`src/rtl/fsm3_pkg.sv`:
```
// Shared types and the 4-state "1-0-1" detector transition function used by
// the channel scheduler.
package fsm3_pkg;

    typedef enum logic [1:0] {
        ST_A = 2'd0,
        ST_B = 2'd1,
        ST_C = 2'd2,
        ST_D = 2'd3
    } fsm3_state_t;

    // ST_D is the "1-0-1 just seen" state; overlap is natural (D -0-> C -1-> D).
    function automatic fsm3_state_t fsm3_next(input fsm3_state_t state, input logic in_bit);
        fsm3_state_t nxt;
        case (state)
            ST_A:    nxt = in_bit ? ST_B : ST_A;
            ST_B:    nxt = in_bit ? ST_B : ST_C;
            ST_C:    nxt = in_bit ? ST_D : ST_A;
            ST_D:    nxt = in_bit ? ST_B : ST_C;
            default: nxt = ST_A;
        endcase
        return nxt;
    endfunction

endpackage

```
`src/rtl/fsm3_chan_sched_if.sv`:
```
// Channel-side request bundle and match reporting of the detector scheduler.
interface fsm3_chan_sched_if #(
    parameter int NCH   = 4,
    parameter int CNT_W = 16
);
    localparam int CHW = $clog2(NCH);

    // Handshake: channel i's bit transfers on a rising edge where
    // req_valid[i] & req_ready[i]; req_ready is one-hot or zero, may depend
    // combinationally on req_valid/chan_clr, and never rises for a channel
    // whose req_valid is low or whose chan_clr is high.
    logic [NCH-1:0]   req_valid;
    logic [NCH-1:0]   req_bit;
    logic [NCH-1:0]   req_ready;
    logic [NCH-1:0]   chan_clr;
    logic             match_valid;
    logic [CHW-1:0]   match_ch;
    logic [CNT_W-1:0] match_count;

    modport master (
        output req_valid, req_bit, chan_clr,
        input  req_ready, match_valid, match_ch, match_count
    );

    modport slave (
        input  req_valid, req_bit, chan_clr,
        output req_ready, match_valid, match_ch, match_count
    );

endinterface

```
`src/rtl/rr_arbiter_nch.sv`:
```
// Combinational round-robin arbiter: grants the first eligible channel above
// ptr, wrapping from NCH-1 back to 0.
module rr_arbiter_nch #(
    parameter int NCH = 4,
    localparam int CHW = $clog2(NCH)
) (
    input  logic [NCH-1:0] eligible,
    input  logic [CHW-1:0] ptr,
    output logic [NCH-1:0] grant,
    output logic [CHW-1:0] grant_idx,
    output logic           grant_any
);

    logic [CHW:0]   sum;
    logic [CHW-1:0] idx;

    always_comb begin
        grant     = '0;
        grant_idx = '0;
        grant_any = 1'b0;
        sum       = '0;
        idx       = '0;
        // k = NCH revisits ptr itself, so a lone requester is never starved.
        for (int k = 1; k <= NCH; k++) begin
            sum = {1'b0, ptr} + (CHW + 1)'(k);
            if (sum >= (CHW + 1)'(NCH)) begin
                sum = sum - (CHW + 1)'(NCH);
            end
            idx = sum[CHW-1:0];
            if (!grant_any && eligible[idx]) begin
                grant_any      = 1'b1;
                grant[idx]     = 1'b1;
                grant_idx      = idx;
            end
        end
    end

endmodule

```
`src/rtl/fsm3_chan_sched.sv`:
```
// Time-multiplexed "1-0-1" detector: one shared next-state engine serves NCH
// serial channels, one granted bit per cycle, matches tagged by channel.
module fsm3_chan_sched
    import fsm3_pkg::*;
#(
    parameter int NCH   = 4,
    parameter int CNT_W = 16
) (
    input  logic                 clk,
    input  logic                 areset_n,
    fsm3_chan_sched_if.slave     bus,
    output logic [2*NCH-1:0]     dbg_state
);

    localparam int CHW = $clog2(NCH);
    localparam logic [CNT_W-1:0] CNT_MAX = '1;

    fsm3_state_t      st_q [NCH];
    fsm3_state_t      st_d [NCH];
    logic [CHW-1:0]   ptr_q, ptr_d;
    logic             mv_q, mv_d;
    logic [CHW-1:0]   mch_q, mch_d;
    logic [CNT_W-1:0] cnt_q, cnt_d;

    logic [NCH-1:0]   eligible;
    logic [NCH-1:0]   grant;
    logic [CHW-1:0]   gidx;
    logic             gany;
    fsm3_state_t      nxt;

    // A channel being cleared is withheld from arbitration for that cycle.
    assign eligible = bus.req_valid & ~bus.chan_clr;

    rr_arbiter_nch #(.NCH(NCH)) u_arb (
        .eligible  (eligible),
        .ptr       (ptr_q),
        .grant     (grant),
        .grant_idx (gidx),
        .grant_any (gany)
    );

    assign bus.req_ready   = grant;
    assign bus.match_valid = mv_q;
    assign bus.match_ch    = mch_q;
    assign bus.match_count = cnt_q;

    always_comb begin
        st_d  = st_q;
        ptr_d = ptr_q;
        mv_d  = 1'b0;
        mch_d = mch_q;
        cnt_d = cnt_q;
        nxt   = fsm3_next(st_q[gidx], bus.req_bit[gidx]);

        for (int i = 0; i < NCH; i++) begin
            if (bus.chan_clr[i]) begin
                st_d[i] = ST_A;
            end
        end

        // The granted channel is never the cleared one, so no write conflict.
        if (gany) begin
            st_d[gidx] = nxt;
            ptr_d      = gidx;
            if (nxt == ST_D) begin
                mv_d  = 1'b1;
                mch_d = gidx;
                if (cnt_q != CNT_MAX) begin
                    cnt_d = cnt_q + CNT_W'(1);
                end
            end
        end
    end

    always_ff @(posedge clk or negedge areset_n) begin
        if (!areset_n) begin
            for (int i = 0; i < NCH; i++) begin
                st_q[i] <= ST_A;
            end
            ptr_q <= CHW'(NCH - 1);
            mv_q  <= 1'b0;
            mch_q <= '0;
            cnt_q <= '0;
        end else begin
            for (int i = 0; i < NCH; i++) begin
                st_q[i] <= st_d[i];
            end
            ptr_q <= ptr_d;
            mv_q  <= mv_d;
            mch_q <= mch_d;
            cnt_q <= cnt_d;
        end
    end

    always_comb begin
        dbg_state = '0;
        for (int i = 0; i < NCH; i++) begin
            dbg_state[2*i +: 2] = st_q[i];
        end
    end

endmodule

```
`src/flat_wrapper.sv`:
```
// flat-port wrapper written by rule: the top's interface ports become plain ports
module fsm3_chan_sched_flat import fsm3_pkg::*;
#(
    parameter int NCH   = 4,
    parameter int CNT_W = 16
)
  (clk, areset_n, dbg_state, bus_req_valid, bus_req_bit, bus_chan_clr, bus_req_ready, bus_match_valid, bus_match_ch, bus_match_count);
  fsm3_chan_sched_if #(.NCH(NCH), .CNT_W(CNT_W)) bus_i ();
  input  logic clk;
  input  logic areset_n;
  output logic [2*NCH-1:0] dbg_state;
  input wire logic [$bits(bus_i.req_valid)-1:0] bus_req_valid;
  input wire logic [$bits(bus_i.req_bit)-1:0] bus_req_bit;
  input wire logic [$bits(bus_i.chan_clr)-1:0] bus_chan_clr;
  output wire logic [$bits(bus_i.req_ready)-1:0] bus_req_ready;
  output wire logic [$bits(bus_i.match_valid)-1:0] bus_match_valid;
  output wire logic [$bits(bus_i.match_ch)-1:0] bus_match_ch;
  output wire logic [$bits(bus_i.match_count)-1:0] bus_match_count;
  assign bus_i.req_valid = bus_req_valid;
  assign bus_i.req_bit = bus_req_bit;
  assign bus_i.chan_clr = bus_chan_clr;
  assign bus_req_ready = bus_i.req_ready;
  assign bus_match_valid = bus_i.match_valid;
  assign bus_match_ch = bus_i.match_ch;
  assign bus_match_count = bus_i.match_count;
  fsm3_chan_sched #(.NCH(NCH), .CNT_W(CNT_W)) u_core (.clk(clk), .areset_n(areset_n), .bus(bus_i), .dbg_state(dbg_state));
endmodule
```
`config.mk`:
```
export PLATFORM = ihp-sg13g2
export DESIGN_NAME = fsm3_chan_sched_flat
export DESIGN_NICKNAME = d
export VERILOG_FILES = /design/src/rtl/fsm3_pkg.sv /design/src/rtl/fsm3_chan_sched_if.sv /design/src/rtl/rr_arbiter_nch.sv /design/src/rtl/fsm3_chan_sched.sv /design/src/flat_wrapper.sv
export SDC_FILE = /design/constraint.sdc
export NUM_CORES = 1
export LEC_CHECK = 0
export ABC_AREA = 1
export BUFFER_PORTS_ARGS = -buffer_cell sg13g2_buf_1
export CAP_MARGIN = 15
export CELL_PAD_IN_SITES_DETAIL_PLACEMENT = 0
export CELL_PAD_IN_SITES_GLOBAL_PLACEMENT = 1
export CORE_AREA = 18 18 136 104
export DETAILED_ROUTE_END_ITERATION = 7
export DIE_AREA = 0 0 154 122
export PLACE_DENSITY_LB_ADDON = 0.1
export SLEW_MARGIN = 20
export SYNTH_ARGS = -nofsm -noshare
export SYNTH_HDL_FRONTEND = slang
export SYNTH_SLANG_ARGS = --single-unit
export TNS_END_PERCENT = 20
```
`constraint.sdc`:
```
create_clock -name clk -period 2.1 [get_ports clk]
set_input_delay 0.315 -clock clk [delete_from_list [all_inputs] [get_ports clk]]
set_output_delay 0.315 -clock clk [all_outputs]
set_load 0.05 [all_outputs]
```
==> results of run 1 <==
## cells in the final DEF, fill, tap and decap left out, drive strengths merged, types with 3 or more instances in the layout
| cell | instances |
|---|---|
| inv | 26 |
| buf | 85 |
| dfrbpq | 29 |
| nand2b | 5 |
| xnor2 | 9 |
| nand2 | 82 |
| o21ai | 9 |
| a21oi | 3 |
| nor2b | 5 |
| nor3 | 9 |
| xor2 | 5 |
| nand3 | 36 |
| nor2 | 23 |
## final timing paths
| kind | endpoint | slack (ns) | cells after the start |
|---|---|---|---|
| max | bus_req_ready[3] | 0.17 | 11 |
| min | u_core.dbg_state[2] | 0.26 | 3 |
| max reg2reg | u_core.bus.match_count[6] | 0.17 | 15 |
| min reg2reg | u_core.bus.match_ch[1] | 0.30 | 2 |
| max in group asynchronous | u_core.bus.match_count[14] | 1.41 | 2 |
| min in group asynchronous | u_core.bus.match_count[9] | 0.40 | 1 |
## layout make-up
class	instances	area share [%]
Clock buffer	9	3.21
Clock inverter	3	0.401
Inverter	23	3.43
Multi-Input combinational cell	189	42.6
Sequential cell	29	34.9
Timing Repair Buffer	76	15.5
## worst max-delay path: stages, from the launching register on
cell and delay [ns]:
dfrbpq_2 0.26, nand3_1 0.14, nand2_1 0.09, nor2_1 0.07, inv_2 0.04, nand3_1 0.11, nand2_1 0.07, nand2_2 0.10
buf_1 0.12, nor2_2 0.06, buf_1 0.11, buf_1 0.22
## logic make-up after synthesis
logic type	Yosys count	share of synthesized area, %
flip-flops	29	41.3
AO/OA/AOI/OAI	13	3.53
buffers and inverters	30	8.54
XOR/XNOR	14	5.90
AND/OR/NAND/NOR	162	40.7
## state kept, by name, summed over array words and instances, names as in the netlist
name                    flops
u_core.bus.match_ch         2
u_core.bus.match_count     16
u_core.bus.match_valid      1
u_core.dbg_state            8
u_core.ptr_q                2
## stage by stage
stage	total power, mW	worst slack, ns
CTS	2.46	0.101
global placement	2.16	-0.0279
finish	2.49	0.175
floorplan	1.84	0.160
detailed placement	2.15	0.0323
global route	2.67	0.00172
## synth_stat cells (3+ instances only)
| library cell | instances |
|---|---|
| nand2_2 | 18 |
| nor2_2 | 5 |
| nand2_1 | 64 |
| buf_8 | 3 |
| nand2b_1 | 4 |
| o21ai_1 | 9 |
| nor3_1 | 5 |
| a21oi_1 | 3 |
| inv_1 | 21 |
| nor3_2 | 4 |
| xnor2_1 | 9 |
| nor2b_1 | 4 |
| xor2_1 | 5 |
| dfrbpq_1 | 29 |
| nor2_1 | 18 |
| nand3_1 | 36 |
## layer usage
layer | part of all wire [%] | global-route usage (%)
Metal2 | 49 | 12.6
Metal3 | 50 | 9.80
Metal4 | 0.45 | 0
Metal5 | 0 | 0
## report_power, final
group	switching [mW]	internal (mW)	total [mW]
registers	0.0678	0.919	0.987
clock network	0.138	0.160	0.299
logic	0.830	0.370	1.20
total	1.04	1.45	2.49
## repair_timing
action | in CTS | in global routing
hold buffers | 0 | 0
setup endpoints to repair | 1 | 20
pin swaps | 0 | 1
resized for setup | 2 | 6
setup buffers | 0 | 5
==> impl_metrics.yaml, run 1 <==
hold_path:
  hold_path_class: "in -> reg"
  worst_hold_startpoint: "bus_req_bit[1]"
timing:
  whs_ns: 0.259
  tightest_slew_ns: 0.226
  fmax_ghz: 0.519
  setup_violations: 0
  fin_crit_ns: 1.93
  relSlewSlack_pct: 91.0
  rsz0062_at_grt: "false"
  setup_tns_ns: 0
  finalCritPeriodShare_pct: 91.7
  finalClockSkew_ns: 0.00349
  drv_fanout: 0
  slew_viol_final: 0
  finalHoldViolCount: 0
routing:
  drt-initial-drc-count: 64
  route.metal4.wl_um: 31
  route.detailed.drc: 0
  vias_per_cell: 5.28
  wl_per_cell_um: 20.9
  drtAntennaViolNets: 0
  vias: 1737
  dr_wl_metal3_um: 3470
  drt_first_pass_iters: 4
  drt-total-wl_um: 6870
  wl_metal2_um: 3370
status:
  run_status: "finished, final reports clean"
floorplan:
  core_area_um2: 9780
  die_w_um: 154
  tapCellCount: 0
  rows: 22
  start_util_pct: 35.2
  dieHeight_um: 122
  io_pins: 45
  dieArea_um2: 18800
place:
  placed_area_um2: 3850
  gp_congestion: 0.485
  dp_hpwl_um: 5580
  numPortBuffers: 44
  dpl.cell_count: 312
finish:
  layout-drive-gt1-share_pct: 16.1
  final_area_um2: 4070
  fillCellCount: 661
  multi_input_area_um2: 1730
  instances_no_fill: 329
  utilization_pct: 41.7
  area_growth_pct: 18.3
  insertedDiodeCount: 0
  regArea_um2: 1420
  fin_nets: 342
cts:
  cts.reportedPaths.clkPinSlew_ns: 0.04
  clock_latency_ns: 0.23
  cts_max_level: 3
  clock-root-buffer: "buf_4"
  cts_tree: "built"
  clkSinkCount: 29
  clockBufferDepth: 2
  cts_buffers: 9
global_routing:
  antenna_found_initial: 0
  overflow: 0
  grt_max_degree: 9
  track_usage_pct: 5.50
  grt_pass1_vias: 1920
  grt_pass1_wl_um: 11200
power_and_ir_drop:
  peakVddDrop_v: 0.00618
  leakagePower_nw: 365
  p_per_area_nw_per_um2: 610
setup_path:
  critical_path_class: "reg -> out"
  cp_data_required_time_ns: 1.78
  crit_start: "u_core.ptr_q[0]"
  crit_fanout: 8
  cp-start-kind: "flip-flop"
  endpoint_kind: "output pin"
  r2r-start: "u_core.bus.match_count[0]"
  worstPathArrival_ns: 1.61
logic_synthesis:
  synth_cell_types: 26
  yosys_warnings: 1
  avgSynthCellArea_um2: 13.9
  synth_cells: 248
  synth-seq-cells: 29
  syn_nets: 262
  yosysTopAreaCellShare_pct: 41.3
  syn_area_um2: 3440
  ys.flop_type: "dfrbpq_1"
  ys_seq_area_share_pct: 41.3
  synth_top_cell_by_area: "dfrbpq_1"
  synthTopCellsByArea: "dfrbpq_1, nand2_1, nand3_1"
run:
  max_cap_violations: 0
Note: power is estimated with default switching activity, not from simulation.
==> run 2, diff against run 1 <==
- CORE_AREA: 18 18 136 104 -> 18 18 102 138
- DIE_AREA: 0 0 154 122 -> 0 0 120 156
==> impl_metrics.yaml, run 2 (same netlist as run 1, synthesis figures left out) <==
status:
  run_status: "finished, final reports clean"
setup_path:
  cp_data_required_time_ns: 1.78
  reg2reg_depth: 16
  critical_path_class: "reg -> out"
  cp_num_buf_inv: 4
  endpoint_kind: "output pin"
  r2r-start: "u_core.ptr_q[0]"
  crit_start: "u_core.ptr_q[0]"
  cp_top_family: "simple AND/OR/NAND/NOR gates"
  cp_common_cell: "nand2_1"
  cpMaxStageDelayCell: "dfrbpq_2"
  cp_cell_sequence: "buf_1 > nand3_1 > nand2_1 > nand2_1 > nand2_1 > nor2_1 > nor2b_1 > nand2_1 > nand2_2 > nand2_2 > inv_1 > buf_1 > buf_1"
  cpPeakStageDelay_ns: 0.25
  worstPathArrival_ns: 1.59
  crit_fanout: 7
  path_depth: 13
  cp-start-kind: "flip-flop"
place:
  gp_congestion: 0.470
  numPortBuffers: 44
  placed_area_um2: 3790
  dpl.cell_count: 308
  dp_hpwl_um: 5830
  pre_cts_slack_ns: -0.0433
routing:
  drt-total-wl_um: 7110
  route.metal4.wl_um: 134
  vias: 1700
  drtAntennaViolNets: 0
  dr_wl_metal3_um: 2740
  vias_per_cell: 5.26
  drt_first_pass_iters: 4
  wl_metal2_um: 4240
  route.detailed.drc: 0
  drt-initial-drc-count: 64
  wl_per_cell_um: 22.0
timing:
  setup_violations: 0
  finalHoldViolCount: 0
  whs_ns: 0.271
  tightest_slew_ns: 0.231
  slew_viol_final: 0
  drv_fanout: 0
  finalCritPeriodShare_pct: 90.8
  rsz0062_at_grt: "false"
  layout_setup_ws_ns: 0.193
  setup_tns_ns: 0
  fin_crit_ns: 1.91
  fmax_ghz: 0.524
  relSlewSlack_pct: 90.8
  finalClockSkew_ns: 0.00508
global_routing:
  antenna_found_initial: 0
  grt_max_degree: 9
  grt_pass1_wl_um: 11100
  overflow: 0
  grt_pass1_vias: 1694
  track_usage_pct: 5.56
finish:
  mostFrequentLayoutCells: "nand2_1, buf_1, nand3_1"
  utilization_pct: 40.9
  fillCellCount: 670
  multi_input_area_um2: 1740
  final_common_cell: "nand2_1"
  insertedDiodeCount: 0
  regArea_um2: 1420
  instances_no_fill: 323
  final_area_um2: 4000
  fin_nets: 336
  area_growth_pct: 16.3
  largest_reg_flops: 16
  layout-drive-gt1-share_pct: 17.3
floorplan:
  tapCellCount: 0
  dieHeight_um: 156
  core_area_um2: 9790
  rows: 31
  io_pins: 45
  die_w_um: 120
  start_util_pct: 35.2
  dieArea_um2: 18700
cts:
  cts_tree: "built"
  cts_hold_buffers: 0
  cts_buffers: 9
  cts_max_level: 3
  cts.reportedPaths.clkPinSlew_ns: 0.04
  clock-root-buffer: "buf_4"
  clock_latency_ns: 0.22
  clockBufferDepth: 2
  clkSinkCount: 29
power_and_ir_drop:
  seq_power_share_pct: 40.0
  p_total_mw: 2.46
  switching_share_pct: 42.1
  p_per_area_nw_per_um2: 616
  clockPowerShare_pct: 12.1
  p_switching_mw: 1.04
  leakagePower_nw: 368
  internal_power_mw: 1.43
  p_comb_share_pct: 47.9
  peakVddDrop_v: 0.00443
hold_path:
  hold_path_depth: 3
  worst_hold_startpoint: "bus_req_bit[3]"
  hold_path_class: "in -> reg"
run:
  max_cap_violations: 0
run 2: metal layers:
layer   track usage [%]  up-vias  part of all wire (%)
Metal3             7.60       22                    38
Metal5                0        -                     0
Metal2             15.6      723                    60
Metal1                -      955                     -
Metal4                0        0                   1.9
run 2: repair_timing:
action                                 in CTS  in global routing
setup buffers                               0                  3
pin swaps                                   0                  2
gates resized for setup                     1                 12
gates cloned                                0                  0
setup endpoints to repair                   1                 22
endpoints found under the hold margin       0                  0
run 2: path summary, 6_finish.rpt:
kind	to	slack [ns]
worst min-delay path	u_core.dbg_state[6]	0.27
max in group asynchronous	u_core.bus.match_count[5]	1.22
worst max-delay path	bus_req_ready[2]	0.19
min in group asynchronous	u_core.bus.match_valid	0.41
worst min register to register	u_core.bus.match_count[8]	0.30
worst max register to register	u_core.bus.match_count[13]	0.22
run 2: final cells by class:
class / instances / area share, %
sequential: 29 / 35.5
clock inverter: 3 / 0.408
inverter: 23 / 3.49
clock buffer: 9 / 3.26
timing repair buffer: 70 / 13.9
multi-input combinational: 189 / 43.4
run 2: power by group through the flow:
stage	registers (mW)	logic, mW	clock network (mW)
6_report	0.986	1.18	0.299
5_1_grt	0.997	1.31	0.332
4_1_cts	0.989	1.15	0.309
3_5_place_dp	0.997	1.14	0
3_3_place_gp	1.00	1.15	0
2_1_floorplan	1.12	0.719	0
run 2: worst min-delay path: cells and delay by family:
family	cells	cell delay, ns
AND/OR/NAND/NOR	1	0.05
buffers and inverters	1	0.06
AO/OA/AOI/OAI	1	0.04
==> run 3, diff against run 2 <==
- RECOVER_POWER: default -> 50
- REMOVE_ABC_BUFFERS: default -> 1
- clock period: 2.1 -> 1.5 ns (I/O delays scaled with it)
==> impl_metrics.yaml, run 3 (same netlist as run 1, synthesis figures left out) <==
status:
  run_status: "finished with violations"
  violations: "negative setup slack"
timing:
  slew_viol_final: 0
  finalHoldViolCount: 0
  tightest_slew_ns: 0.242
  layout_setup_ws_ns: -0.319
  rsz0062_at_grt: "true"
  fmax_ghz: 0.550
  finalClockSkew_ns: 0.00483
  setup_tns_ns: -6.96
  drv_fanout: 0
  whs_ns: 0.215
  fin_crit_ns: 1.82
  setup_violations: 28
  finalCritPeriodShare_pct: 121
  relSlewSlack_pct: 90.3
power_and_ir_drop:
  leakagePower_nw: 336
  p_comb_share_pct: 58.1
  peakVddDrop_v: 0.00707
  p_switching_mw: 1.64
  p_total_mw: 4.23
  internal_power_mw: 2.58
  clockPowerShare_pct: 10.1
  switching_share_pct: 38.9
  seq_power_share_pct: 31.8
  p_per_area_nw_per_um2: 894
finish:
  layout-drive-gt1-share_pct: 21.5
  final_area_um2: 4730
  final_common_cell: "buf_1"
  largest_reg_flops: 16
  utilization_pct: 48.3
  instances_no_fill: 381
  area_growth_pct: 37.4
  mostFrequentLayoutCells: "buf_1, nand2_1, nand3_1"
  insertedDiodeCount: 0
  fin_nets: 394
routing:
  drt-total-wl_um: 7550
  drt_first_pass_iters: 4
  top_layer_used: "Metal4"
  vias_per_cell: 5.00
  drt-initial-drc-count: 105
  route.detailed.drc: 0
  vias: 1904
  wl_per_cell_um: 19.8
  wl_metal2_um: 4380
  dr_wl_metal3_um: 3100
  route.metal4.wl_um: 65
  drtAntennaViolNets: 0
place:
  gp_congestion: 0.482
  placed_area_um2: 4300
  pre_cts_slack_ns: -0.539
  dpl.cell_count: 357
  dp_hpwl_um: 5980
  numPortBuffers: 44
setup_path:
  endpoint_kind: "flip-flop"
  worstPathArrival_ns: 1.92
  critical_path_class: "reg -> reg"
  cp_data_required_time_ns: 1.60
  cp-start-kind: "flip-flop"
  crit_fanout: 8
cts:
  clkSinkCount: 29
  cts_hold_buffers: 0
  cts_max_level: 3
  clockBufferDepth: 2
  clock-root-buffer: "buf_4"
  cts.reportedPaths.clkPinSlew_ns: 0.04
  cts_tree: "built"
  clock_latency_ns: 0.22
  cts_buffers: 9
floorplan:
  io_pins: 45
  dieHeight_um: 156
  tapCellCount: 0
  dieArea_um2: 18700
  die_w_um: 120
  rows: 31
  start_util_pct: 35.2
  core_area_um2: 9790
global_routing:
  grt_max_degree: 9
  track_usage_pct: 5.98
  grt_pass1_vias: 1998
  grt_pass1_wl_um: 12200
  overflow: 0
  antenna_found_initial: 0
run:
  max_cap_violations: 0
hold_path:
  hold_path_class: "in -> reg"
[run 3: changes by cell type in the layout (fill, tap and decap cells not counted), sizes merged]
cell  before  now
buf       79  137
[run 3: critical path, stage by stage, from the launching register on]
cell and delay, ns:
dfrbpq_1 0.18, buf_8 0.09, inv_8 0.03, nand3_1 0.11, nand2_2 0.07, nor2_2 0.05
inv_2 0.03, nand3_1 0.10, buf_1 0.10, nor2_2 0.05, nor2_2 0.07, buf_2 0.10
nor2_2 0.09, nand2_2 0.07, nand2_2 0.05, nor2_2 0.06, nor3_2 0.11, buf_8 0.12
buf_1 0.08, nand3_1 0.09, nand2_1 0.04
[run 3: area by class of cell]
type,count,area (µm²)
clock buffer,9,131
sequential,29,1420
fill,642,5060
clock inverter,3,16.3
timing repair buffer,128,1220
inverter,23,143
multi-input combinational,189,1800
[run 3: path summary, 6_finish.rpt]
path / from / depth (start not counted) / slack [ns] / to
setup reg to reg: u_core.ptr_q[0] / 20 / -0.32 / u_core.bus.match_count[7]
setup / recovery: u_core.ptr_q[0] / 20 / -0.32 / u_core.bus.match_count[7]
min in group asynchronous: areset_n / 1 / 0.33 / u_core.dbg_state[1]
hold reg to reg: u_core.bus.match_ch[0] / 2 / 0.31 / u_core.bus.match_ch[0]
hold / removal: bus_chan_clr[3] / 3 / 0.21 / u_core.dbg_state[7]
max in group asynchronous: areset_n / 2 / 0.86 / u_core.bus.match_count[14]
[run 3: layer usage]
metal   vias up  GRT usage [%]
Metal1     1075              -
Metal2      819           16.3
Metal3       10           8.57
Metal4        0              0
Metal5        -              0
[run 3: repair_timing]
action | CTS | global route
setup endpoints to repair | 28 | 30
resized for setup | 24 | 9
pin swaps | 18 | 12
setup buffers | 11 | 3
[run 3: power by group through the flow]
stage	logic (mW)	registers (mW)	clock network (mW)
6_report	2.46	1.35	0.426
5_1_grt	2.67	1.36	0.473
4_1_cts	2.33	1.35	0.437
3_5_place_dp	2.07	1.36	0
3_3_place_gp	2.08	1.36	0
2_1_floorplan	0.913	1.59	0
